This design was run with modified .lib files in place of the original ASAP7 PDK's. Gate delays, capacitances and power were changed (see the excerpt below), so these are not the results of the original ASAP7. The PDK's .lef, .gds and wire RC files are unchanged.

[config.mk]
export PLATFORM = asap7
export DESIGN_NAME = acc_sched
export DESIGN_NICKNAME = d
export VERILOG_FILES = /design/src/rtl/acc_sched_pkg.sv /design/src/rtl/acc_sched_rr.sv /design/src/rtl/acc_sched.sv
export SDC_FILE = /design/constraint.sdc
export NUM_CORES = 1
export LEC_CHECK = 0
export BUFFER_PORTS_ARGS = -buffer_cell BUFx2_ASAP7_75t_R
export CORE_MARGIN = 1
export CORE_UTILIZATION = 48
export CORNER = TC
export CTS_CLUSTER_DIAMETER = 8
export DETAILED_ROUTE_END_ITERATION = 16
export PLACE_DENSITY = 0.84
export SLEW_MARGIN = 10
export SYNTH_ARGS = -nofsm -noshare
export SYNTH_HDL_FRONTEND = slang
export SYNTH_SLANG_ARGS = --single-unit
export TC_NLDM_LIB_FILES = /design/modified/asap7sc7p5t_AO_RVT_TT_nldm_211120.lib /design/modified/asap7sc7p5t_INVBUF_RVT_TT_nldm_220122.lib /design/modified/asap7sc7p5t_OA_RVT_TT_nldm_211120.lib /design/modified/asap7sc7p5t_SIMPLE_RVT_TT_nldm_211120.lib /design/modified/asap7sc7p5t_SEQ_RVT_TT_nldm_220123.lib
[constraint.sdc]
# times in ps, capacitances in fF
create_clock -name clk -period 560 [get_ports clk]
set_input_delay 112 -clock clk [delete_from_list [all_inputs] [get_ports clk]]
set_output_delay 112 -clock clk [all_outputs]
set_load 1 [all_outputs]
[src/rtl/acc_sched_pkg.sv]
`default_nettype none
// ============================================================================
//  Module      : acc_sched_pkg
//  Description : Shared types and default parameter values for the
//                accumulator job scheduler.
//  Revision    : 1.0 - initial release
// ============================================================================
package acc_sched_pkg;

    localparam int NUM_REQ_DEF     = 4;
    localparam int DIN_WIDTH_DEF   = 32;
    localparam int DOUT_WIDTH_DEF  = 32;
    localparam int LEN_WIDTH_DEF   = 8;
    localparam int TIMEOUT_CYC_DEF = 64;

    typedef enum logic [2:0] {
        ST_IDLE   = 3'd0,
        ST_CLEAR  = 3'd1,
        ST_STREAM = 3'd2,
        ST_DRAIN  = 3'd3,
        ST_DONE   = 3'd4
    } state_e;

endpackage
`default_nettype wire

[src/rtl/acc_sched_rr.sv]
`default_nettype none
// ============================================================================
//  Module      : rr_arbiter
//  Description : Round-robin request selector. The requester at index
//                'pointer' has highest priority, priority then wraps upward.
//                Output is one-hot, or all-zero when nothing is requested.
//  Revision    : 1.0 - initial release
// ============================================================================
module rr_arbiter #(
    parameter int NUM_REQ = 4,
    parameter int PTR_W   = 2
) (
    input  logic [NUM_REQ-1:0] req,
    input  logic [PTR_W-1:0]   pointer,
    output logic [NUM_REQ-1:0] grant
);

    // Scan requesters starting at the pointer; the first one found wins.
    always_comb begin
        logic             found;
        logic [PTR_W-1:0] idx;
        grant = '0;
        found = 1'b0;
        idx   = '0;
        for (int i = 0; i < NUM_REQ; i++) begin
            idx = PTR_W'((int'(pointer) + i) % NUM_REQ);
            if (!found && req[idx]) begin
                grant[idx] = 1'b1;
                found      = 1'b1;
            end
        end
    end

endmodule
`default_nettype wire

[src/rtl/acc_sched.sv]
`default_nettype none
// ============================================================================
//  Module      : acc_sched
//  Description : Grants one requester at a time access to an external
//                accumulator, streams its samples through, and returns the
//                registered result with a done pulse.
//                Optional stall watchdog: define ACC_SCHED_TIMEOUT_EN.
//  Revision    : 1.0 - initial release
// ============================================================================
module acc_sched
    import acc_sched_pkg::*;
#(
    parameter int NUM_REQ     = NUM_REQ_DEF,
    parameter int DIN_WIDTH   = DIN_WIDTH_DEF,
    parameter int DOUT_WIDTH  = DOUT_WIDTH_DEF,
    parameter int LEN_WIDTH   = LEN_WIDTH_DEF,
    parameter int TIMEOUT_CYC = TIMEOUT_CYC_DEF
) (
    input  logic                                clk,
    input  logic                                rst_ni,
    input  logic [NUM_REQ-1:0]                  req_i,
    input  logic [NUM_REQ-1:0][LEN_WIDTH-1:0]   len_i,
    input  logic [NUM_REQ-1:0]                  valid_i,
    input  logic [NUM_REQ-1:0][DIN_WIDTH-1:0]   data_i,
    output logic [NUM_REQ-1:0]                  ready_o,
    output logic [NUM_REQ-1:0]                  grant_o,
    output logic [NUM_REQ-1:0]                  done_o,
    output logic                                err_o,
    output logic signed [DOUT_WIDTH-1:0]        result_o,
    output logic                                acc_en_o,
    output logic                                acc_clear_o,
    output logic signed [DIN_WIDTH-1:0]         acc_data_o,
    input  logic signed [DOUT_WIDTH-1:0]        acc_result_i,
    output logic                                busy_o
);

    localparam int PTR_W   = (NUM_REQ > 1) ? $clog2(NUM_REQ) : 1;

    state_e                  state_q, state_d;
    logic [PTR_W-1:0]        ptr_q, ptr_d;
    logic [PTR_W-1:0]        owner_q, owner_d;
    logic [NUM_REQ-1:0]      grant_q, grant_d;
    logic [NUM_REQ-1:0]      done_q, done_d;
    logic [LEN_WIDTH-1:0]    cnt_q, cnt_d;
    logic [DOUT_WIDTH-1:0]   result_q, result_d;
    logic [NUM_REQ-1:0]      arb_grant;
    logic [PTR_W-1:0]        arb_idx;
    logic                    beat;

`ifdef ACC_SCHED_TIMEOUT_EN
    localparam int STALL_W = (TIMEOUT_CYC > 1) ? $clog2(TIMEOUT_CYC) : 1;
    logic [STALL_W-1:0]      stall_q, stall_d;
    logic                    tmo_q, tmo_d;
    logic                    err_q, err_d;
`endif

    rr_arbiter #(
        .NUM_REQ (NUM_REQ),
        .PTR_W   (PTR_W)
    ) u_arb (
        .req     (req_i),
        .pointer (ptr_q),
        .grant   (arb_grant)
    );

    // Binary index of the arbiter winner, used for muxing and pointer update.
    always_comb begin
        arb_idx = '0;
        for (int i = 0; i < NUM_REQ; i++) begin
            if (arb_grant[i]) arb_idx = PTR_W'(i);
        end
    end

    // Datapath handshake: only the owner sees ready, and only in STREAM.
    assign beat        = (state_q == ST_STREAM) && valid_i[owner_q];
    assign ready_o     = (state_q == ST_STREAM) ? grant_q : '0;
    assign acc_en_o    = beat;
    assign acc_data_o  = beat ? data_i[owner_q] : '0;
    assign acc_clear_o = (state_q == ST_CLEAR);
    assign busy_o      = (state_q != ST_IDLE);
    assign grant_o     = grant_q;
    assign done_o      = done_q;
    assign result_o    = result_q;
`ifdef ACC_SCHED_TIMEOUT_EN
    assign err_o       = err_q;
`else
    assign err_o       = 1'b0;
`endif

    // Next-state and job bookkeeping.
    always_comb begin
        state_d  = state_q;
        ptr_d    = ptr_q;
        owner_d  = owner_q;
        grant_d  = grant_q;
        done_d   = '0;
        cnt_d    = cnt_q;
        result_d = result_q;
`ifdef ACC_SCHED_TIMEOUT_EN
        stall_d  = '0;
        tmo_d    = tmo_q;
        err_d    = 1'b0;
`endif
        case (state_q)
            ST_IDLE: begin
                if (|req_i) begin
                    grant_d = arb_grant;
                    owner_d = arb_idx;
                    cnt_d   = len_i[arb_idx];
                    ptr_d   = (arb_idx == PTR_W'(NUM_REQ - 1)) ? '0 : arb_idx + 1'b1;
                    state_d = ST_CLEAR;
`ifdef ACC_SCHED_TIMEOUT_EN
                    tmo_d   = 1'b0;
`endif
                end
            end
            ST_CLEAR: begin
                state_d = (cnt_q == '0) ? ST_DRAIN : ST_STREAM;
            end
            ST_STREAM: begin
                if (beat) begin
                    cnt_d = cnt_q - 1'b1;
                    if (cnt_q == LEN_WIDTH'(1)) state_d = ST_DRAIN;
                end
`ifdef ACC_SCHED_TIMEOUT_EN
                else if (stall_q == STALL_W'(TIMEOUT_CYC - 1)) begin
                    tmo_d   = 1'b1;
                    state_d = ST_DRAIN;
                end else begin
                    stall_d = stall_q + 1'b1;
                end
`endif
            end
            // The accumulator output lags en/clear by a cycle.
            ST_DRAIN: begin
                state_d = ST_DONE;
            end
            ST_DONE: begin
                result_d = acc_result_i;
                done_d   = grant_q;
                grant_d  = '0;
                state_d  = ST_IDLE;
`ifdef ACC_SCHED_TIMEOUT_EN
                err_d    = tmo_q;
`endif
            end
            default: begin
                state_d = ST_IDLE;
            end
        endcase
    end

    // State and output registers; reset drops any job in flight.
    always_ff @(posedge clk or negedge rst_ni) begin
        if (!rst_ni) begin
            state_q  <= ST_IDLE;
            ptr_q    <= '0;
            owner_q  <= '0;
            grant_q  <= '0;
            done_q   <= '0;
            cnt_q    <= '0;
            result_q <= '0;
`ifdef ACC_SCHED_TIMEOUT_EN
            stall_q  <= '0;
            tmo_q    <= 1'b0;
            err_q    <= 1'b0;
`endif
        end else begin
            state_q  <= state_d;
            ptr_q    <= ptr_d;
            owner_q  <= owner_d;
            grant_q  <= grant_d;
            done_q   <= done_d;
            cnt_q    <= cnt_d;
            result_q <= result_d;
`ifdef ACC_SCHED_TIMEOUT_EN
            stall_q  <= stall_d;
            tmo_q    <= tmo_d;
            err_q    <= err_d;
`endif
        end
    end

endmodule
`default_nettype wire

[asap7_excerpts/config.mk]
# From asap7/config.mk (excerpt)
# The design's config.mk overrides what is set with ?=.
export DONT_USE_CELLS          = *x1p*_ASAP7* *xp*_ASAP7*
export DONT_USE_CELLS          += SDF* ICG*
export PLACE_DENSITY ?= 0.60
export MIN_ROUTING_LAYER       ?= M2
export MIN_CLK_ROUTING_LAYER   ?= M4
export MAX_ROUTING_LAYER       ?= M7
[asap7_excerpts/tech.lef]
# From asap7/lef/asap7_tech_1x_201209.lef (excerpt)
LAYER M2
  TYPE ROUTING ;
  DIRECTION HORIZONTAL ;
  WIDTH 0.018 ;
  PITCH 0.045 0.036 ;
END M2
LAYER M3
  TYPE ROUTING ;
  DIRECTION VERTICAL ;
  PITCH 0.036 ;
  WIDTH 0.018 ;
END M3
LAYER M4
  TYPE ROUTING ;
  DIRECTION HORIZONTAL ;
  PITCH 0.048 ;
  WIDTH 0.024 ;
END M4
LAYER M5
  TYPE ROUTING ;
  DIRECTION VERTICAL ;
  PITCH 0.048 ;
  WIDTH 0.024 ;
END M5
LAYER M6
  TYPE ROUTING ;
  DIRECTION HORIZONTAL ;
  PITCH 0.064 ;
  WIDTH 0.032 ;
END M6
LAYER M7
  TYPE ROUTING ;
  DIRECTION VERTICAL ;
  PITCH 0.064 ;
  WIDTH 0.032 ;
  TYPE ROUTING ;
  DIRECTION VERTICAL ;
END M7
# From asap7/lef/asap7sc7p5t_28_R_1x_220121a.lef (excerpt)
SITE asap7sc7p5t
  CLASS CORE ;
  SIZE 0.054 BY 0.270 ;
END asap7sc7p5t
[asap7_excerpts/setRC.tcl]
# From asap7/setRC.tcl (excerpt)
# kohm/um and fF/um, for estimates until the routed wires are extracted.
set_layer_rc -layer M2 -resistance 4.62311E-02 -capacitance 1.84542E-01
set_layer_rc -layer M3 -resistance 3.63251E-02 -capacitance 1.53955E-01
set_layer_rc -layer M4 -resistance 2.03083E-02 -capacitance 1.89434E-01
set_layer_rc -layer M5 -resistance 1.93005E-02 -capacitance 1.71593E-01
set_layer_rc -layer M6 -resistance 1.18619E-02 -capacitance 1.76146E-01
set_layer_rc -layer M7 -resistance 1.25311E-02 -capacitance 1.47030E-01
set_wire_rc -signal -resistance 3.23151E-02 -capacitance 1.73323E-01
set_wire_rc -clock -resistance 5.13971E-02 -capacitance 1.44549E-01
[asap7_excerpts/modified/cells.lib]
/* modified .lib (not the original values) */
/* An excerpt, not the whole library; the values are the modified ones that the flow read. It holds,
   for a selection of cell families, the type with the most instances after synthesis of run 1. Some
   cells of the worst setup path after synthesis of run 1 are included. Some of that path's arcs
   have their delay table, with only the index points near the path's slews and loads. Where several
   tables fit an arc's edges, the slowest sets its delay; tables that set no delay on this path are
   left out. Further tables are examples, with their first few index points only. All files have the
   units and conditions of the first. Other cells, attributes and tables are omitted. */
/* /design/modified/asap7sc7p5t_AO_RVT_TT_nldm_211120.lib (modified) */
library (asap7sc7p5t_AO_RVT_TT_nldm_211120) {
  delay_model : table_lookup;
  capacitive_load_unit (1,ff);
  leakage_power_unit : "1pW";
  time_unit : "1ps";
  voltage_unit : "1V";
  nom_voltage : 0.7;
  lu_table_template (delay_template_7x7_x1) {
    variable_1 : input_net_transition;
    variable_2 : total_output_net_capacitance;
  }
  power_lut_template (power_template_7x7_x1) {
    variable_1 : input_transition_time;
    variable_2 : total_output_net_capacitance;
  }
  cell (AO21x1_ASAP7_75t_R) {
    area : 0.08748;
    leakage_power () {
      value : 314.252;
    }
    pin (Y) {
      direction : output;
      function : "(A1 * A2) + (B)";
      timing () {
        related_pin : "A1";
        timing_sense : positive_unate;
        timing_type : combinational;
        cell_rise (delay_template_7x7_x1) {
          index_1 ("5, 10");
          index_2 ("0.72, 1.44");
          values ( \
            "17.5016, 20.9368", \
            "18.6646, 22.098" \
          );
        }
      }
      internal_power () {
        related_pin : "B";
        when : "(!A1 * !A2)";
        rise_power (power_template_7x7_x1) {
          index_1 ("5, 10");
          index_2 ("0.72, 1.44, 2.88");
          values ( \
            "0.133415, 0.138766, 0.143147", \
            "0.127924, 0.132973, 0.137515" \
          );
        }
      }
    }
    pin (A1) {
      direction : input;
      capacitance : 0.483742;
      rise_capacitance : 0.483742;
      fall_capacitance : 0.476307;
    }
    pin (A2) {
      direction : input;
      capacitance : 0.495917;
      rise_capacitance : 0.495917;
      fall_capacitance : 0.495561;
    }
    pin (B) {
      direction : input;
      capacitance : 0.496541;
      rise_capacitance : 0.491124;
      fall_capacitance : 0.496541;
    }
  }
}
/* /design/modified/asap7sc7p5t_INVBUF_RVT_TT_nldm_220122.lib (modified) */
library (asap7sc7p5t_INVBUF_RVT_TT_nldm_211120) {
  lu_table_template (delay_template_7x7_x1) {
    variable_1 : input_net_transition;
    variable_2 : total_output_net_capacitance;
  }
  cell (BUFx12f_ASAP7_75t_R) {
    area : 0.26244;
    pin (Y) {
      direction : output;
      function : "A";
      timing () {
        related_pin : "A";
        timing_sense : positive_unate;
        timing_type : combinational;
        cell_rise (delay_template_7x7_x1) {
          index_1 ("10, 20, 40");
          index_2 ("5.76, 11.52");
          values ( \
            "24.2542, 27.9522", \
            "28.8774, 32.5577", \
            "35.8387, 39.6144" \
          );
        }
      }
    }
    pin (A) {
      direction : input;
      capacitance : 2.08516;
      rise_capacitance : 2.08516;
      fall_capacitance : 2.08385;
    }
  }
  cell (BUFx2_ASAP7_75t_R) {
    area : 0.0729;
    leakage_power () {
      value : 158.254;
    }
    pin (Y) {
      direction : output;
      function : "A";
    }
    pin (A) {
      direction : input;
      capacitance : 0.475508;
      rise_capacitance : 0.475508;
      fall_capacitance : 0.475465;
    }
  }
  cell (BUFx3_ASAP7_75t_R) {
    area : 0.08748;
    pin (Y) {
      direction : output;
      function : "A";
      timing () {
        related_pin : "A";
        timing_sense : positive_unate;
        timing_type : combinational;
        cell_rise (delay_template_7x7_x1) {
          index_1 ("10, 20, 40");
          index_2 ("2.88, 5.76");
          values ( \
            "27.8894, 33.9222", \
            "32.562, 38.5542", \
            "40.1387, 46.2312" \
          );
        }
      }
    }
    pin (A) {
      direction : input;
      capacitance : 0.560335;
      rise_capacitance : 0.560335;
      fall_capacitance : 0.560314;
    }
  }
  cell (INVx1_ASAP7_75t_R) {
    area : 0.04374;
    leakage_power () {
      value : 59.3442;
    }
    pin (Y) {
      direction : output;
      function : "!A";
    }
    pin (A) {
      direction : input;
      capacitance : 0.632327;
      rise_capacitance : 0.632327;
      fall_capacitance : 0.63204;
    }
  }
  cell (INVx3_ASAP7_75t_R) {
    area : 0.0729;
    pin (Y) {
      direction : output;
      function : "!A";
      timing () {
        related_pin : "A";
        timing_sense : negative_unate;
        timing_type : combinational;
        cell_rise (delay_template_7x7_x1) {
          index_1 ("10, 20, 40");
          index_2 ("1.44, 2.88");
          values ( \
            "9.69027, 12.5305", \
            "12.8653, 16.6494", \
            "17.1219, 22.5489" \
          );
        }
      }
    }
    pin (A) {
      direction : input;
      capacitance : 1.8022;
      rise_capacitance : 1.80105;
      fall_capacitance : 1.8022;
    }
  }
}
/* /design/modified/asap7sc7p5t_OA_RVT_TT_nldm_211120.lib (modified) */
library (asap7sc7p5t_OA_RVT_TT_nldm_211120) {
  lu_table_template (delay_template_7x7_x1) {
    variable_1 : input_net_transition;
    variable_2 : total_output_net_capacitance;
  }
  cell (OA211x2_ASAP7_75t_R) {
    area : 0.11664;
    leakage_power () {
      value : 404.037;
    }
    pin (Y) {
      direction : output;
      function : "(A1 * B * C) + (A2 * B * C)";
      timing () {
        related_pin : "C";
        timing_sense : positive_unate;
        timing_type : combinational;
        when : "(A1 * !A2 * B)";
        cell_rise (delay_template_7x7_x1) {
          index_1 ("20, 40");
          index_2 ("1.44, 2.88");
          values ( \
            "25.0315, 28.4714", \
            "27.7222, 31.1751" \
          );
        }
      }
    }
    pin (A1) {
      direction : input;
      capacitance : 0.575949;
      rise_capacitance : 0.570085;
      fall_capacitance : 0.575949;
    }
    pin (A2) {
      direction : input;
      capacitance : 0.609951;
      rise_capacitance : 0.609648;
      fall_capacitance : 0.609951;
    }
    pin (B) {
      direction : input;
      capacitance : 0.464698;
      rise_capacitance : 0.464698;
      fall_capacitance : 0.457308;
    }
    pin (C) {
      direction : input;
      capacitance : 0.477256;
      rise_capacitance : 0.477256;
      fall_capacitance : 0.46711;
    }
  }
}
/* /design/modified/asap7sc7p5t_SIMPLE_RVT_TT_nldm_211120.lib (modified) */
library (asap7sc7p5t_SIMPLE_RVT_TT_nldm_211120) {
  lu_table_template (delay_template_7x7_x1) {
    variable_1 : input_net_transition;
    variable_2 : total_output_net_capacitance;
  }
  power_lut_template (power_template_7x7_x1) {
    variable_1 : input_transition_time;
    variable_2 : total_output_net_capacitance;
  }
  cell (AND2x2_ASAP7_75t_R) {
    area : 0.08748;
    leakage_power () {
      value : 205.207;
    }
    pin (Y) {
      direction : output;
      function : "(A * B)";
      timing () {
        related_pin : "A";
        timing_sense : positive_unate;
        timing_type : combinational;
        cell_rise (delay_template_7x7_x1) {
          index_1 ("5, 10, 20");
          index_2 ("1.44, 2.88");
          values ( \
            "19.6216, 23.2398", \
            "20.8447, 24.452", \
            "23.1758, 26.7769" \
          );
        }
      }
      internal_power () {
        related_pin : "B";
        rise_power (power_template_7x7_x1) {
          index_1 ("5, 10");
          index_2 ("1.44, 2.88, 5.76");
          values ( \
            "0.16284, 0.170212, 0.177761", \
            "0.159695, 0.166986, 0.174708" \
          );
        }
      }
    }
    pin (A) {
      direction : input;
      capacitance : 0.526825;
      rise_capacitance : 0.526825;
      fall_capacitance : 0.512412;
    }
    pin (B) {
      direction : input;
      capacitance : 0.573691;
      rise_capacitance : 0.573367;
      fall_capacitance : 0.573691;
    }
  }
  cell (NAND2x1_ASAP7_75t_R) {
    area : 0.08748;
    leakage_power () {
      value : 229.913;
    }
    pin (Y) {
      direction : output;
      function : "(!A) + (!B)";
      timing () {
        related_pin : "A";
        timing_sense : negative_unate;
        timing_type : combinational;
        cell_rise (delay_template_7x7_x1) {
          index_1 ("5, 10, 20");
          index_2 ("0.72, 1.44, 2.88");
          values ( \
            "13.3865, 17.2103, 24.6684", \
            "15.5993, 19.5487, 26.9819", \
            "20.3184, 24.1933, 31.7186" \
          );
        }
      }
    }
    pin (A) {
      direction : input;
      capacitance : 0.881263;
      rise_capacitance : 0.881263;
      fall_capacitance : 0.849034;
    }
    pin (B) {
      direction : input;
      capacitance : 0.881395;
      rise_capacitance : 0.88007;
      fall_capacitance : 0.881395;
    }
  }
  cell (NOR2x1_ASAP7_75t_R) {
    area : 0.08748;
    leakage_power () {
      value : 109.964;
    }
    pin (Y) {
      direction : output;
      function : "(!A * !B)";
      timing () {
        related_pin : "A";
        timing_sense : negative_unate;
        timing_type : combinational;
        cell_rise (delay_template_7x7_x1) {
          index_1 ("5, 10, 20");
          index_2 ("0.72, 1.44");
          values ( \
            "12.06, 15.7057", \
            "14.0138, 17.6883", \
            "17.1159, 21.2047" \
          );
        }
      }
    }
    pin (A) {
      direction : input;
      capacitance : 1.1816;
      rise_capacitance : 1.13722;
      fall_capacitance : 1.1816;
    }
    pin (B) {
      direction : input;
      capacitance : 1.20027;
      rise_capacitance : 1.20027;
      fall_capacitance : 1.19736;
    }
  }
  cell (OR2x2_ASAP7_75t_R) {
    area : 0.08748;
    leakage_power () {
      value : 298.87;
    }
    pin (Y) {
      direction : output;
      function : "(A) + (B)";
    }
    pin (A) {
      direction : input;
      capacitance : 0.532053;
      rise_capacitance : 0.520231;
      fall_capacitance : 0.532053;
    }
    pin (B) {
      direction : input;
      capacitance : 0.546802;
      rise_capacitance : 0.546802;
      fall_capacitance : 0.545537;
    }
  }
  cell (OR3x2_ASAP7_75t_R) {
    area : 0.10206;
    pin (Y) {
      direction : output;
      function : "(A) + (B) + (C)";
      timing () {
        related_pin : "A";
        timing_sense : positive_unate;
        timing_type : combinational;
        cell_fall (delay_template_7x7_x1) {
          index_1 ("20, 40, 80");
          index_2 ("2.88, 5.76, 11.52");
          values ( \
            "57.5124, 66.9222, 82.6236", \
            "66.1729, 75.5647, 91.2356", \
            "80.5654, 90.2188, 106.207" \
          );
        }
      }
    }
    pin (A) {
      direction : input;
      capacitance : 0.621033;
      rise_capacitance : 0.621033;
      fall_capacitance : 0.620253;
    }
    pin (B) {
      direction : input;
      capacitance : 0.578668;
      rise_capacitance : 0.566728;
      fall_capacitance : 0.578668;
    }
    pin (C) {
      direction : input;
      capacitance : 0.609494;
      rise_capacitance : 0.59734;
      fall_capacitance : 0.609494;
    }
  }
  cell (TIEHIx1_ASAP7_75t_R) {
    area : 0.04374;
    leakage_power () {
      value : 1.48185;
    }
    pin (H) {
      direction : output;
      function : "1";
    }
  }
  cell (XNOR2x2_ASAP7_75t_R) {
    area : 0.16038;
    leakage_power () {
      value : 352.44;
    }
    pin (Y) {
      direction : output;
      function : "(A * B) + (!A * !B)";
      timing () {
        related_pin : "A";
        timing_sense : positive_unate;
        timing_type : combinational;
        when : "B";
        cell_rise (delay_template_7x7_x1) {
          index_1 ("5, 10, 20");
          index_2 ("1.44, 2.88, 5.76");
          values ( \
            "23.2379, 27.1596, 33.8944", \
            "24.4631, 28.3843, 35.1205", \
            "26.8487, 30.757, 37.4681" \
          );
        }
      }
    }
    pin (A) {
      direction : input;
      capacitance : 0.87539;
      rise_capacitance : 0.871554;
      fall_capacitance : 0.87539;
    }
    pin (B) {
      direction : input;
      capacitance : 0.846313;
      rise_capacitance : 0.846313;
      fall_capacitance : 0.752193;
    }
  }
}
/* /design/modified/asap7sc7p5t_SEQ_RVT_TT_nldm_220123.lib (modified) */
library (asap7sc7p5t_SEQ_RVT_TT_nldm_220123) {
  lu_table_template (delay_template_7x7) {
    variable_1 : input_net_transition;
    variable_2 : total_output_net_capacitance;
  }
  power_lut_template (passive_power_template_7x1) {
    variable_1 : input_transition_time;
  }
  cell (DFFASRHQNx1_ASAP7_75t_R) {
    area : 0.37908;
    leakage_power () {
      value : 554.026;
    }
    pin (QN) {
      direction : output;
      function : "IQN";
      timing () {
        related_pin : "CLK";
        timing_sense : non_unate;
        timing_type : rising_edge;
        cell_rise (delay_template_7x7) {
          index_1 ("5, 10");
          index_2 ("2.88, 5.76");
          values ( \
            "95.5524, 116.29", \
            "98.0937, 118.832" \
          );
        }
      }
    }
    pin (CLK) {
      direction : input;
      capacitance : 0.453641;
      rise_capacitance : 0.453641;
      fall_capacitance : 0.451874;
      internal_power () {
        when : "(!D * !RESETN * !SETN * !QN)";
        rise_power (passive_power_template_7x1) {
          index_1 ("5, 10");
          values ( \
            "0.352458, 0.348623" \
          );
        }
      }
    }
    pin (D) {
      direction : input;
      capacitance : 0.550445;
      rise_capacitance : 0.550445;
      fall_capacitance : 0.54758;
    }
    pin (RESETN) {
      direction : input;
      capacitance : 0.724994;
      rise_capacitance : 0.724994;
      fall_capacitance : 0.722578;
    }
    pin (SETN) {
      direction : input;
      capacitance : 1.05786;
      rise_capacitance : 1.0557;
      fall_capacitance : 1.05786;
    }
    ff (IQN,IQNN) {
      clear : "!SETN";
      clocked_on : "CLK";
      next_state : "!D";
      preset : "!RESETN";
    }
  }
}
Results with the modified .lib:
======== Yosys cells after proc, flatten, opt, wreduce, memory -nomap -nowiden ========
Cells that the tools add are included.
cells by class
  $lt $le $gt $ge ......................... 10
  add/sub/neg operators ................... 5
  reduce and logical (&&, ||, !) cells .... 21
  equality and inequality tests ........... 9
  mux-type cells .......................... 46
  bitwise logic cells ..................... 3
operators with widths
  operator                                                                              number
  32-bit binary-select mux with 2-bit select                                            1
  32-bit 2-to-1 mux                                                                     2
  4-bit 2-to-1 mux                                                                      7
  8-bit 2-to-1 mux                                                                      3
  2-bit by 3-bit < comparator with 1-bit output (second input constant)                 6
  8-bit binary-select mux with 2-bit select                                             1
  8-bit case mux with 2 select lines                                                    1
  1-bit 2-to-1 mux                                                                      14
  4-bit OR                                                                              3
  3-bit case mux with 4 select lines                                                    1
  1-bit binary-select mux with 2-bit select                                             5
  3-bit 2-to-1 mux                                                                      3
  1-bit demux with 2-bit select                                                         4
  8-bit by 1-bit == test with 1-bit output (second input constant)                      1
  2-bit by 1-bit greater-or-equal comparator with 1-bit output (second input constant)  4
  1-bit logical AND                                                                     8
  8-bit zero test                                                                       1
  4-bit case mux with 2 select lines                                                    1
  8-bit by 1-bit subtractor with 8-bit output (second input constant)                   1
  3-bit by 2-bit == test with 1-bit output (second input constant)                      2
  2-bit 2-to-1 mux                                                                      3
  3-bit AND reduction                                                                   2
  2-bit by 1-bit adder with 2-bit output (second input constant)                        2
  2-bit adder (second input constant)                                                   2
  other kinds (11)                                                                      16
storage, ports and cells
  bits in registers ....................... 55
  word-level logic and storage cells ...... 101

======== Longest topological paths before layout ========
Gate-level depths: netlist of run 1.
  depth in word-level cells ............... 19
  depth in mapped cells ................... 9
  mapped depth without buffers ............ 7

======== Hierarchy ========
From an unflattened synthesis of run 1, not the netlist that was laid out.
second synthesis, totals
  cells, all modules ...................... 595
  area total of the unflattened synthesis .. 66.543 um^2
by module, submodules not included
  module      seq. area each (um^2)  cells an instance  times used  area each (um^2)
  acc_sched   20.849                 572                1           64.239
  rr_arbiter  0.000                  23                 1           2.304

======== Worst setup path after synthesis of run 1 ========
Ideal clock, no wire load.
  path kind ............................... reg-to-output
  start point ............................. register state_q[0]
  end point ............................... output acc_data_o[10]
  data arrival time ....................... 369.2 ps
  path slack .............................. 78.8 ps
  data required time ...................... 448.0 ps
  stages on the path, launching flop included .. 8
  path through ............................ DFFASRHQNx1 INVx1 OR3x1 OR3x2 INVx3 BUFx12f BUFx3 OA211x2
between the ends
  longest elaborated chain between the ends .. 3
RTL lines
  element                                   line              source
  start: declaration                        acc_sched.sv:39   state_e state_q, state_d;
  start signal: assignment                  acc_sched.sv:169  state_q <= state_d;
  3-bit by 2-bit == test with 1-bit output  acc_sched.sv:75   assign beat = (state_q == ST_STREAM) && valid_i[owner_q];
  1-bit logical AND                         acc_sched.sv:75
  32-bit 2-to-1 mux                         acc_sched.sv:78   assign acc_data_o = beat ? data_i[owner_q] : '0;
  end: declaration                          acc_sched.sv:32   output logic signed [DIN_WIDTH-1:0] acc_data_o,
Every way passes these cells.

======== Worst setup path after layout of run 1 ========
  start point ............................. register owner_q[0]
  end point ............................... output acc_data_o[31]
between the ends
  longest elaborated chain between the ends .. 4
RTL lines
  element                                    line              source
  start: declaration                         acc_sched.sv:41   logic [PTR_W-1:0] owner_q, owner_d;
  start signal: assignment                   acc_sched.sv:171  owner_q <= owner_d;
  1-bit binary-select mux with 2-bit select  acc_sched.sv:75
  1-bit 2-to-1 mux (implied by the code)     acc_sched.sv:75
  1-bit logical AND                          acc_sched.sv:75
  32-bit 2-to-1 mux (*)                      acc_sched.sv:78
Mark *: on every way between the ends. The rest lies on a longest branch, timed or not. The select of a mux whose other input is x is not followed.

======== Use of the excerpt's cells after synthesis of run 1 ========
cells by type
  cell type                      number  area of all instances (um^2)
  AND2x2                         116     10.148
  AO21x1                         112     9.798
  INVx1                          60      2.624
  DFFASRHQNx1                    55      20.849
  OA211x2                        42      4.899
  BUFx2                          41      2.989
  OR2x2                          37      3.237
  NAND2x1                        16      1.400
  NOR2x1                         6       0.525
  OR3x2                          2       0.204
  BUFx3                          2       0.175
  BUFx12f                        1       0.262
  XNOR2x2                        1       0.160
  INVx3                          1       0.073
  TIEHIx1                        1       0.044
  types not in the excerpt (23)  75      8.952
  total                          568     66.339

======== Slew, load and delay along the worst setup path after synthesis of run 1 ========
Ideal clock, no wire load.
start of the path
  path kind ............................... reg-to-output
  launch clock arrival .................... 0.0 ps
arcs
  cell type    pins       transitions   input transition (ps)  fanout  output load (fF)  cell delay (ps)
  DFFASRHQNx1  CLK -> QN  rise -> rise  0.0                    6       4.12              102.0
  INVx1        A -> Y     rise -> fall  73.0                   3       1.90              33.8
  OR3x1        A -> Y     fall -> fall  38.1                   3       1.68              55.7
  OR3x2        A -> Y     fall -> fall  26.8                   6       4.66              66.3
  INVx3        A -> Y     fall -> rise  36.3                   2       2.65              20.7
  BUFx12f      A -> Y     rise -> rise  23.1                   10      7.81              31.3
  BUFx3        A -> Y     rise -> rise  16.2                   10      4.77              34.7
  OA211x2      C -> Y     rise -> rise  26.1                   1       1.00              24.8
at the end point
  data arrival time ....................... 369.2 ps
  data required time ...................... 448.0 ps
  path slack .............................. 78.8 ps

Results with the modified .lib:
==> results.sh, run 1 <==
export IMPL_status="completed"
export IMPL_antenna_left=0
export IMPL_nets=1083
export IMPL_cts_tree="built"
export IMPL_dpl_cell_area_um2=88.9
export IMPL_gp_congestion=0.619
export IMPL_grt_pass1_wl_um=2960
export IMPL_drc=0
export IMPL_cp_buffers_inverters=2
export IMPL_path_class="reg -> out"
export IMPL_ctsHoldBuffers=0
export IMPL_finalInstanceArea_um2=92.8
export IMPL_clockBufferDepth=2
export IMPL_post_route_worst_setup_slack_ps=3.80
export IMPL_wirelength_um=1940
export IMPL_portBuffers=280
export IMPL_start_util_pct=48.8
export IMPL_required_ps=448
export IMPL_rsz0062_at_grt="yes"
export IMPL_drtIter0Drc=137
export IMPL_max_slew_worst_pin_slew_ps=263
export IMPL_cp_max_fo=32
export IMPL_start_kind="flip-flop"
export IMPL_grt_overflow=0
export IMPL_syn_area_per_cell_um2=0.117
export IMPL_cts_root_buf="BUFx4"
export IMPL_pre_cts_slack_ps=47.9
export IMPL_final_cell_count_no_fill=967
export IMPL_p_leak_nw=133
export IMPL_die_y_um=13.8
export IMPL_min_path_type="in -> reg"
export IMPL_async_flop_share_pct=100
export IMPL_worst_hold_slack_ps=50.8
export IMPL_synth_cell_types=38
export IMPL_die_w_um=13.8
export IMPL_wire_per_inst_um=2.00
export IMPL_period_minus_slack_ps=556
export IMPL_drive_gt1_share_pct=59.8
export IMPL_grt_pass1_vias=5854
export IMPL_viasPerCell=6.69
export IMPL_dieArea_um2=189
export IMPL_grt_start_max_net_pins=44
export IMPL_tns_ps=0
export IMPL_clk_pin_slew_worst_paths_ps=41
export IMPL_dp_hpwl_um=1490
export IMPL_place_inst=952
export IMPL_synth_seq_area_share_pct=31.4
export IMPL_h_tree_depth=2
export IMPL_row_count=43
export IMPL_fin_util_pct=68.2
export IMPL_relSlewSlack_pct=17.8
export IMPL_irDropWorstVdd_v=0.00409
export IMPL_worst_path_largest_cell_delay_ps=133
export IMPL_numCtsBuffers=5
export IMPL_critical_path_cell_chain="BUFx10 > AND2x2 > AO21x1 > OR2x2 > OA211x2 > BUFx2"
export IMPL_synth_cells=568
export IMPL_fillers=785
export IMPL_ys_ff_latch=55
export IMPL_p_per_area_nw_per_um2=11500
export IMPL_min_period_over_period_pct=99.3
export IMPL_area_growth_pct=39.8
export IMPL_p_total_mw=1.07
export IMPL_grt_total_usage_pct=11.8
export IMPL_finClkSkew_ps=4.93
export IMPL_hold_viol=0
export IMPL_clock_sinks=55
export IMPL_worstPathArrival_ps=444
export IMPL_endpoint_kind="output pin"
export IMPL_coreArea_um2=136
export IMPL_maxSlewViolCount=0
export IMPL_crit_family="flip-flops"
export IMPL_syn_area_um2=66.3
export IMPL_critPathSlowestCell="DFFASRHQNx1"
export IMPL_setup_viol=0
export IMPL_maxCapViolations=0
export IMPL_clk_insertion_delay_late_ps=84
export IMPL_ys_flop_type="DFFASRHQNx1"
export IMPL_vias=6473
export IMPL_antenna_cells=0
export IMPL_dr_pass1_iters=2
export IMPL_yosys_warnings=1
export IMPL_fmax_mhz=1800
export IMPL_pin_count=282
==> power by group <==
part	total, mW	leakage, nW	internal, mW	switching [mW]
logic	0.740	114	0.447	0.293
registers	0.266	17.5	0.233	0.0324
clock network	0.0608	0.900	0.0254	0.0353
total	1.07	133	0.705	0.361
==> placed cells by master (no fill, tap or decap), types with 8 or more instances in the layout <==
cell / Yosys / layout
AND2x2: 116 / 115
AND3x1: 8 / 8
AO21x1: 112 / 112
BUFx2: 41 / 256
BUFx3: 2 / 14
BUFx6f: 1 / 22
DFFASRHQNx1: 55 / 55
INVx1: 60 / 58
NAND2x1: 16 / 16
OA211x2: 42 / 42
OA21x2: 15 / 15
OR2x2: 37 / 37
TIEHIx1: 1 / 55
==> routing by layer <==
metal | global-route usage, % | routed length [um] | share of wire (%) | vias up
M7 | 0 | 0 | 0 | -
M6 | 0 | 0 | 0 | 0
M5 | 5.73 | 156 | 8.0 | 0
M2 | 26.6 | 655 | 34 | 3230
M4 | 4.02 | 261 | 13 | 176
M1 | - | - | - | 2474
M3 | 22.0 | 864 | 45 | 593
==> synthesized netlist by cell type (2+ instances only) <==
| cell | n | share of area [%] |
|---|---|---|
| AND2x2 | 116 | 15 |
| AND3x1 | 8 | 1.1 |
| AND4x1 | 3 | 0.46 |
| AND5x1 | 2 | 0.35 |
| AO21x1 | 112 | 15 |
| AO221x1 | 2 | 0.44 |
| AO22x1 | 5 | 0.99 |
| AO32x1 | 6 | 1.1 |
| AOI21x1 | 4 | 0.70 |
| AOI221x1 | 2 | 0.62 |
| AOI22x1 | 2 | 0.44 |
| BUFx2 | 41 | 4.5 |
| BUFx3 | 2 | 0.26 |
| BUFx4f | 2 | 0.35 |
| DFFASRHQNx1 | 55 | 31 |
| INVx1 | 60 | 4.0 |
| NAND2x1 | 16 | 2.1 |
| NOR2x1 | 6 | 0.79 |
| OA211x2 | 42 | 7.4 |
| OA21x2 | 15 | 2.3 |
| OAI21x1 | 6 | 1.1 |
| OAI22x1 | 4 | 0.88 |
| OR2x2 | 37 | 4.9 |
| OR3x1 | 4 | 0.53 |
| OR3x2 | 2 | 0.31 |
| OR4x1 | 2 | 0.31 |
==> area by class of cell <==
cell class | count | area (um2) | share of cell area, %
Clock inverter | 2 | 0.160 | 0.173
Timing Repair Buffer | 298 | 24.4 | 26.3
Clock buffer | 5 | 0.510 | 0.550
Multi-Input combinational cell | 403 | 39.0 | 42.0
Tie cell | 56 | 2.45 | 2.64
Sequential cell | 55 | 20.8 | 22.5
Inverter | 61 | 2.81 | 3.03
Tap cell | 86 | 2.51 | 2.70
Timing Repair inverter | 1 | 0.102 | 0.110
==> flip-flops by register name, indices dropped and copies added, names as in the netlist <==
signal,flops
cnt_q,8
done_o,4
grant_o,4
owner_q,2
ptr_q,2
result_o,32
state_q,3
==> path summary, 6_finish.rpt <==
check                            from             end  slack [ps]  depth (start not counted)
min in group asynchronous      rst_ni    result_o[27]          56                          1
setup reg to reg           owner_q[0]        cnt_q[4]         111                          8
hold reg to reg            grant_o[1]      grant_o[1]          76                          1
hold / removal              len_i[15]        cnt_q[7]          51                          4
setup / recovery           owner_q[0]  acc_data_o[31]           4                          6
max in group asynchronous      rst_ni    result_o[21]         346                          2
==> tightest hold or removal path: stages <==
cell,delay [ps]
BUFx2,23
OAI21x1,9
OA21x2,17
AOI21x1,8
==> timing repair <==
action / CTS / global route
endpoints found under the setup margin: 33 / 32
setup buffers: 3 / 0
pin swaps: 1 / 16
gates cloned: 3 / 2
gates resized for setup: 14 / 53
==> cell families after synthesis <==
logic type | share of synthesized area (%)
other cells | 0.132
flops | 31.4
xor+xnor | 0.484
simple gates | 26.3
compound gates | 31.8
buf+inv | 9.80
Power figures use the tool's default switching activity.
==> inputs of run 2 (changes only) <==
ABC_AREA = 1   (was not set)
ABC_CLOCK_PERIOD_IN_PS = 560   (was not set)
CORE_UTILIZATION = 49   (was 48)
PLACE_DENSITY = 0.83   (was 0.84)
Results with the modified .lib:
==> run 2 against run 1 <==
Setup slack gained 11 ps; power grew 29%; synthesized area grew 14%; final area grew 8.8%; clock-buffer cell count is the same; critical path type unchanged; largest cell class unchanged; largest power group unchanged.
==> results.sh, run 2 <==
export IMPL_worst_path_largest_cell_delay_ps=112
export IMPL_required_ps=448
export IMPL_synth_seq_area_share_pct=27.5
export IMPL_relSlewSlack_pct=28.4
export IMPL_critical_path_cell_chain="BUFx6f > BUFx12f > AND2x2 > AO21x1 > AO22x1 > AND2x2 > BUFx2"
export IMPL_grt_overflow=0
export IMPL_rsz0062_at_grt="no"
export IMPL_drc=0
export IMPL_period_minus_slack_ps=545
export IMPL_yosys_warnings=1
export IMPL_post_route_worst_setup_slack_ps=15.3
export IMPL_min_period_over_period_pct=97.3
export IMPL_ys_ff_latch=55
export IMPL_syn_area_um2=75.8
export IMPL_synth_cells=649
export IMPL_cp_max_fo=48
export IMPL_p_per_area_nw_per_um2=13600
export IMPL_grt_pass1_vias=6264
export IMPL_irDropWorstVdd_v=0.00473
export IMPL_area_growth_pct=33.3
export IMPL_dr_pass1_iters=4
export IMPL_start_util_pct=50.4
export IMPL_portBuffers=280
export IMPL_mostFrequentLayoutCell="BUFx2"
export IMPL_synthTopCellsByCount="INVx1 (86), AND2x2 (82), OA21x2 (73)"
export IMPL_antenna_left=0
export IMPL_vias=6968
export IMPL_m3_length_um=887
export IMPL_place_inst=1043
export IMPL_critPathSlowestCell="DFFASRHQNx1"
export IMPL_wire_per_inst_um=1.88
export IMPL_grt_total_usage_pct=11.1
export IMPL_endpoint_kind="output pin"
export IMPL_nets=1169
export IMPL_dpl_cell_area_um2=99.0
export IMPL_row_count=45
export IMPL_grt_start_max_net_pins=69
export IMPL_p_leak_nw=133
export IMPL_final_cell_count_no_fill=1058
export IMPL_maxSlewViolCount=0
export IMPL_async_flop_share_pct=100
export IMPL_tns_ps=0
export IMPL_drtIter0Drc=239
export IMPL_wl_m2_um=664
export IMPL_critPathMostFrequentCell="AND2x2"
export IMPL_fillers=838
export IMPL_largest_reg_flops=32
export IMPL_maxCapViolations=0
export IMPL_cts_tree="built"
export IMPL_finClkSkew_ps=6.29
export IMPL_worstPathArrival_ps=433
export IMPL_start_kind="flip-flop"
export IMPL_setup_viol=0
export IMPL_coreArea_um2=150
export IMPL_dieArea_um2=208
export IMPL_syn_area_per_cell_um2=0.117
export IMPL_status="completed"
export IMPL_path_class="reg -> out"
export IMPL_synth_cell_types=36
export IMPL_wirelength_um=1990
export IMPL_finalInstanceArea_um2=101
export IMPL_ys_flop_type="DFFASRHQNx1"
export IMPL_synth_top_area_share_pct=27.5
export IMPL_viasPerCell=6.59
export IMPL_fmax_mhz=1840
export IMPL_antenna_cells=0
export IMPL_dp_hpwl_um=1610
export IMPL_h_tree_depth=2
export IMPL_gp_congestion=0.601
export IMPL_clock_sinks=55
export IMPL_clk_insertion_delay_late_ps=88
export IMPL_min_path_type="in -> reg"
export IMPL_wl_m4_um=250
export IMPL_drive_gt1_share_pct=54.4
export IMPL_clockBufferDepth=2
export IMPL_clk_pin_slew_worst_paths_ps=47
export IMPL_pre_cts_slack_ps=43.7
export IMPL_synth_area_leaders="DFFASRHQNx1 (28%), OA21x2 (9.8%), AND2x2 (9.5%), AO21x1 (5.9%), AO22x1 (5.5%)"
export IMPL_cts_root_buf="BUFx4"
export IMPL_final_cell_mix="BUFx2 (281), INVx1 (85), AND2x2 (81)"
export IMPL_synth_top_area_cell="DFFASRHQNx1"
export IMPL_die_y_um=14.4
export IMPL_pin_count=282
export IMPL_hold_viol=0
export IMPL_numCtsBuffers=5
export IMPL_yosysMostFrequentCell="INVx1"
export IMPL_grt_pass1_wl_um=3070
export IMPL_max_slew_worst_pin_slew_ps=229
export IMPL_die_w_um=14.4
run 2: path summary, 6_finish.rpt:
path / from / to / slack, ps / depth (start not counted)
max: owner_q[0] / acc_data_o[28] / 15 / 7
max in group asynchronous: rst_ni / owner_q[1] / 351 / 2
min in group asynchronous: rst_ni / result_o[19] / 42 / 1
min reg2reg: grant_o[1] / done_o[1] / 84 / 1
max reg2reg: ptr_q[0] / cnt_q[7] / 38 / 12
min: acc_result_i[11] / result_o[11] / 27 / 2
run 2: cells by family after synthesis:
kind of cell | after synthesis | share of synthesized area (%)
compound gates | 214 | 30.5
simple gates | 236 | 30.1
other cells | 2 | 0.115
xor+xnor | 6 | 1.27
flops | 55 | 27.5
buf+inv | 136 | 10.5
run 2: worst max-delay path: cells and delay by family, from the launching register on:
family                 cells  cell delay [ps]
AOI/OAI and AO/OA          2               50
DFF                        1              112
buffers and inverters      3              108
and+or+nand+nor            2               58
run 2: stage by stage:
step / hold slack, ps / power, mW / utilization [%]
finish: 27.2 / 1.38 / 67.2
global placement: 89.1 / 1.28 / 65.9
floorplan: 80.9 / 1.13 / -
global route: 22.3 / 1.43 / 67.2
CTS: 26.8 / 1.36 / 66.8
detailed placement: 90.7 / 1.29 / 65.9
run 2: layout make-up:
cell class	count	area (um2)	area share (%)
Sequential cell	55	20.8	20.6
Inverter	88	3.92	3.88
Timing Repair Buffer	305	23.2	22.9
Multi-Input combinational cell	456	46.9	46.5
Clock inverter	3	0.525	0.520
Tap cell	90	2.62	2.60
Clock buffer	5	0.510	0.505
Tie cell	56	2.45	2.43
run 2: what timing repair did:
action / 4_1_cts / 5_1_grt
endpoints found under the setup margin: 33 / 29
setup buffers: 0 / 6
hold buffers: 0 / 0
hold endpoints to repair: 0 / 0
cloned: 0 / 1
resized for setup: 8 / 1
run 2: routing by layer:
metal | up-vias | global-route usage (%) | part of all wire, %
M1 | 2696 | - | -
M2 | 3523 | 24.9 | 33
M3 | 574 | 20.7 | 45
M4 | 175 | 3.32 | 13
M5 | 0 | 5.91 | 9.4
M6 | 0 | 0 | 0
M7 | - | 0 | 0
run 2: where the power goes:
part           leakage, nW  internal [mW]  switching (mW)
combinational          113          0.538           0.469
sequential            18.7          0.257          0.0442
clock                 1.15         0.0279          0.0413
total                  133          0.823           0.555
==> inputs of run 3 (changes only) <==
BUFFER_PORTS_ARGS = not set   (was -buffer_cell BUFx2_ASAP7_75t_R)
CORE_UTILIZATION = 60   (was 49)
DONT_BUFFER_PORTS = 1   (was not set)
PLACE_DENSITY = 0.78   (was 0.83)
Results with the modified .lib:
==> run 3 against run 2 <==
Die area shrank 16%; critical endpoint is now acc_data_o[27]; highest routed layer unchanged; clock power is essentially flat; sequential share of layout area grew 5.3 points; via count shrank 17%; power shrank 10%; worst hold slack lost 23 ps; final cell count shrank 27%.
==> results.sh, run 3 (synthesized netlist as in run 2, its figures left out) <==
export IMPL_status="completed"
export IMPL_dieArea_um2=175
export IMPL_drive_gt1_share_pct=36.5
export IMPL_clk_insertion_delay_late_ps=89
export IMPL_h_tree_depth=2
export IMPL_finalInstanceArea_um2=80.4
export IMPL_start_kind="flip-flop"
export IMPL_min_path_type="in -> reg"
export IMPL_hp_start="acc_result_i[3]"
export IMPL_wl_m2_um=549
export IMPL_path_class="reg -> out"
export IMPL_die_w_um=13.2
export IMPL_row_count=41
export IMPL_grt_pass1_wl_um=2690
export IMPL_max_slew_worst_pin_slew_ps=248
export IMPL_cts_root_buf="BUFx4"
export IMPL_dr_pass1_iters=3
export IMPL_seq_power_share_pct=24.8
export IMPL_cp_max_fo=64
export IMPL_drc=0
export IMPL_irDropWorstVdd_v=0.00853
export IMPL_p_int_uw=707
export IMPL_grt_pass1_vias=5474
export IMPL_pin_count=282
export IMPL_viasPerCell=7.43
export IMPL_coreArea_um2=124
export IMPL_setup_viol=0
export IMPL_hold_viol=0
export IMPL_clock_sinks=55
export IMPL_required_ps=448
export IMPL_worstPathArrival_ps=430
export IMPL_vias=5774
export IMPL_start_util_pct=61.2
export IMPL_top_layer="M5"
export IMPL_dp_hpwl_um=1410
export IMPL_rsz0062_at_grt="no"
export IMPL_maxCapViolations=0
export IMPL_fillers=657
export IMPL_relSlewSlack_pct=22.5
export IMPL_swShare_pct=42.8
export IMPL_wl_m4_um=252
export IMPL_antenna_left=0
export IMPL_gp_congestion=0.561
export IMPL_nets=896
export IMPL_cp_startpoint="owner_q[0]"
export IMPL_cts_tree="built"
export IMPL_grt_start_max_net_pins=69
export IMPL_die_y_um=13.2
export IMPL_mostFrequentLayoutCell="INVx1"
export IMPL_grt_total_usage_pct=11.5
export IMPL_wire_per_inst_um=2.24
export IMPL_grt_overflow=0
export IMPL_final_cell_mix="INVx1 (85), AND2x2 (81), OA21x2 (73)"
export IMPL_period_minus_slack_ps=542
export IMPL_antenna_cells=0
export IMPL_area_growth_pct=6.12
export IMPL_worstReg2RegStart="ptr_q[1]"
export IMPL_drtIter0Drc=94
export IMPL_tns_ps=0
export IMPL_maxSlewViolCount=0
export IMPL_numCtsBuffers=5
export IMPL_p_per_area_nw_per_um2=15400
export IMPL_switchingPower_uw=530
export IMPL_p_leak_nw=107
export IMPL_dpl_cell_area_um2=77.8
export IMPL_clk_pin_slew_worst_paths_ps=48
export IMPL_p_clk_share_pct=5.6
export IMPL_clockBufferDepth=2
export IMPL_wirelength_um=1740
export IMPL_portBuffers=0
export IMPL_fmax_mhz=1840
export IMPL_min_period_over_period_pct=96.8
export IMPL_m3_length_um=779
export IMPL_finClkSkew_ps=7.46
export IMPL_endpoint_kind="output pin"
export IMPL_comb_power_share_pct=69.6
export IMPL_largest_reg_flops=32
run 3: changes by cell type in the layout (fill, tap and decap cells not counted), sizes merged:
cell and delta:
BUF -273
run 3: layout make-up:
cell class	instances	area, um2	area share, %
inverter	88	3.91	4.86
tap	82	2.39	2.97
clock inverter	3	0.539	0.671
clock buffer	5	0.510	0.635
tie	56	2.45	3.05
multi-input combinational	456	46.9	58.4
timing repair buffer	32	2.81	3.50
sequential	55	20.8	25.9
run 3: metal layers:
metal	vias to the layer above	GRT usage, %
M7	-	0
M6	0	0
M5	0	5.92
M4	168	5.22
M3	493	21.0
M2	2963	25.2
M1	2150	-
run 3: critical path: stages (launching register included):
cell and delay [ps]:
DFFASRHQNx1 126, BUFx6f 74, AND2x2 46, AO21x1 23, AO22x1 28, AND2x2 22
run 3: path summary, 6_finish.rpt:
check,to,slack [ps],cells after the start
max,acc_data_o[27],18,5
min,result_o[3],4,1
max reg2reg,cnt_q[0],41,11
min reg2reg,done_o[1],84,1
max in group asynchronous,done_o[1],503,1
min in group asynchronous,result_o[23],4,1
run 3: power by group through the flow:
stage                     registers, mW  clock network, mW  logic, mW
after detailed placement          0.313                  0      0.850
after CTS                         0.307             0.0695      0.855
after floorplan                   0.301                  0      0.827
after global routing              0.311             0.0727      0.901
final                             0.307             0.0689      0.862
after global placement            0.311                  0      0.839
run 3: through the flow:
stage | cells | setup WS (ps) | power [mW] | hold slack [ps] | utilization (%)
final | 777 | 17.7 | 1.24 | 3.69 | 65.0
after global routing | 777 | 10.5 | 1.28 | 0.0213 | 65.0
after CTS | 761 | 2.00 | 1.23 | 2.81 | 63.9
after detailed placement | 752 | 46.5 | 1.16 | 81.3 | 62.9
after global placement | 752 | 49.2 | 1.15 | 81.3 | 62.9
after floorplan | 703 | 85.2 | 1.13 | 80.9 | -
run 3: what timing repair did:
| item | CTS | global route |
|---|---|---|
| endpoints found under the setup margin | 32 | 33 |
| endpoints found under the hold margin | 55 | 15 |
| hold buffers | 1 | 15 |
| setup buffers | 0 | 1 |
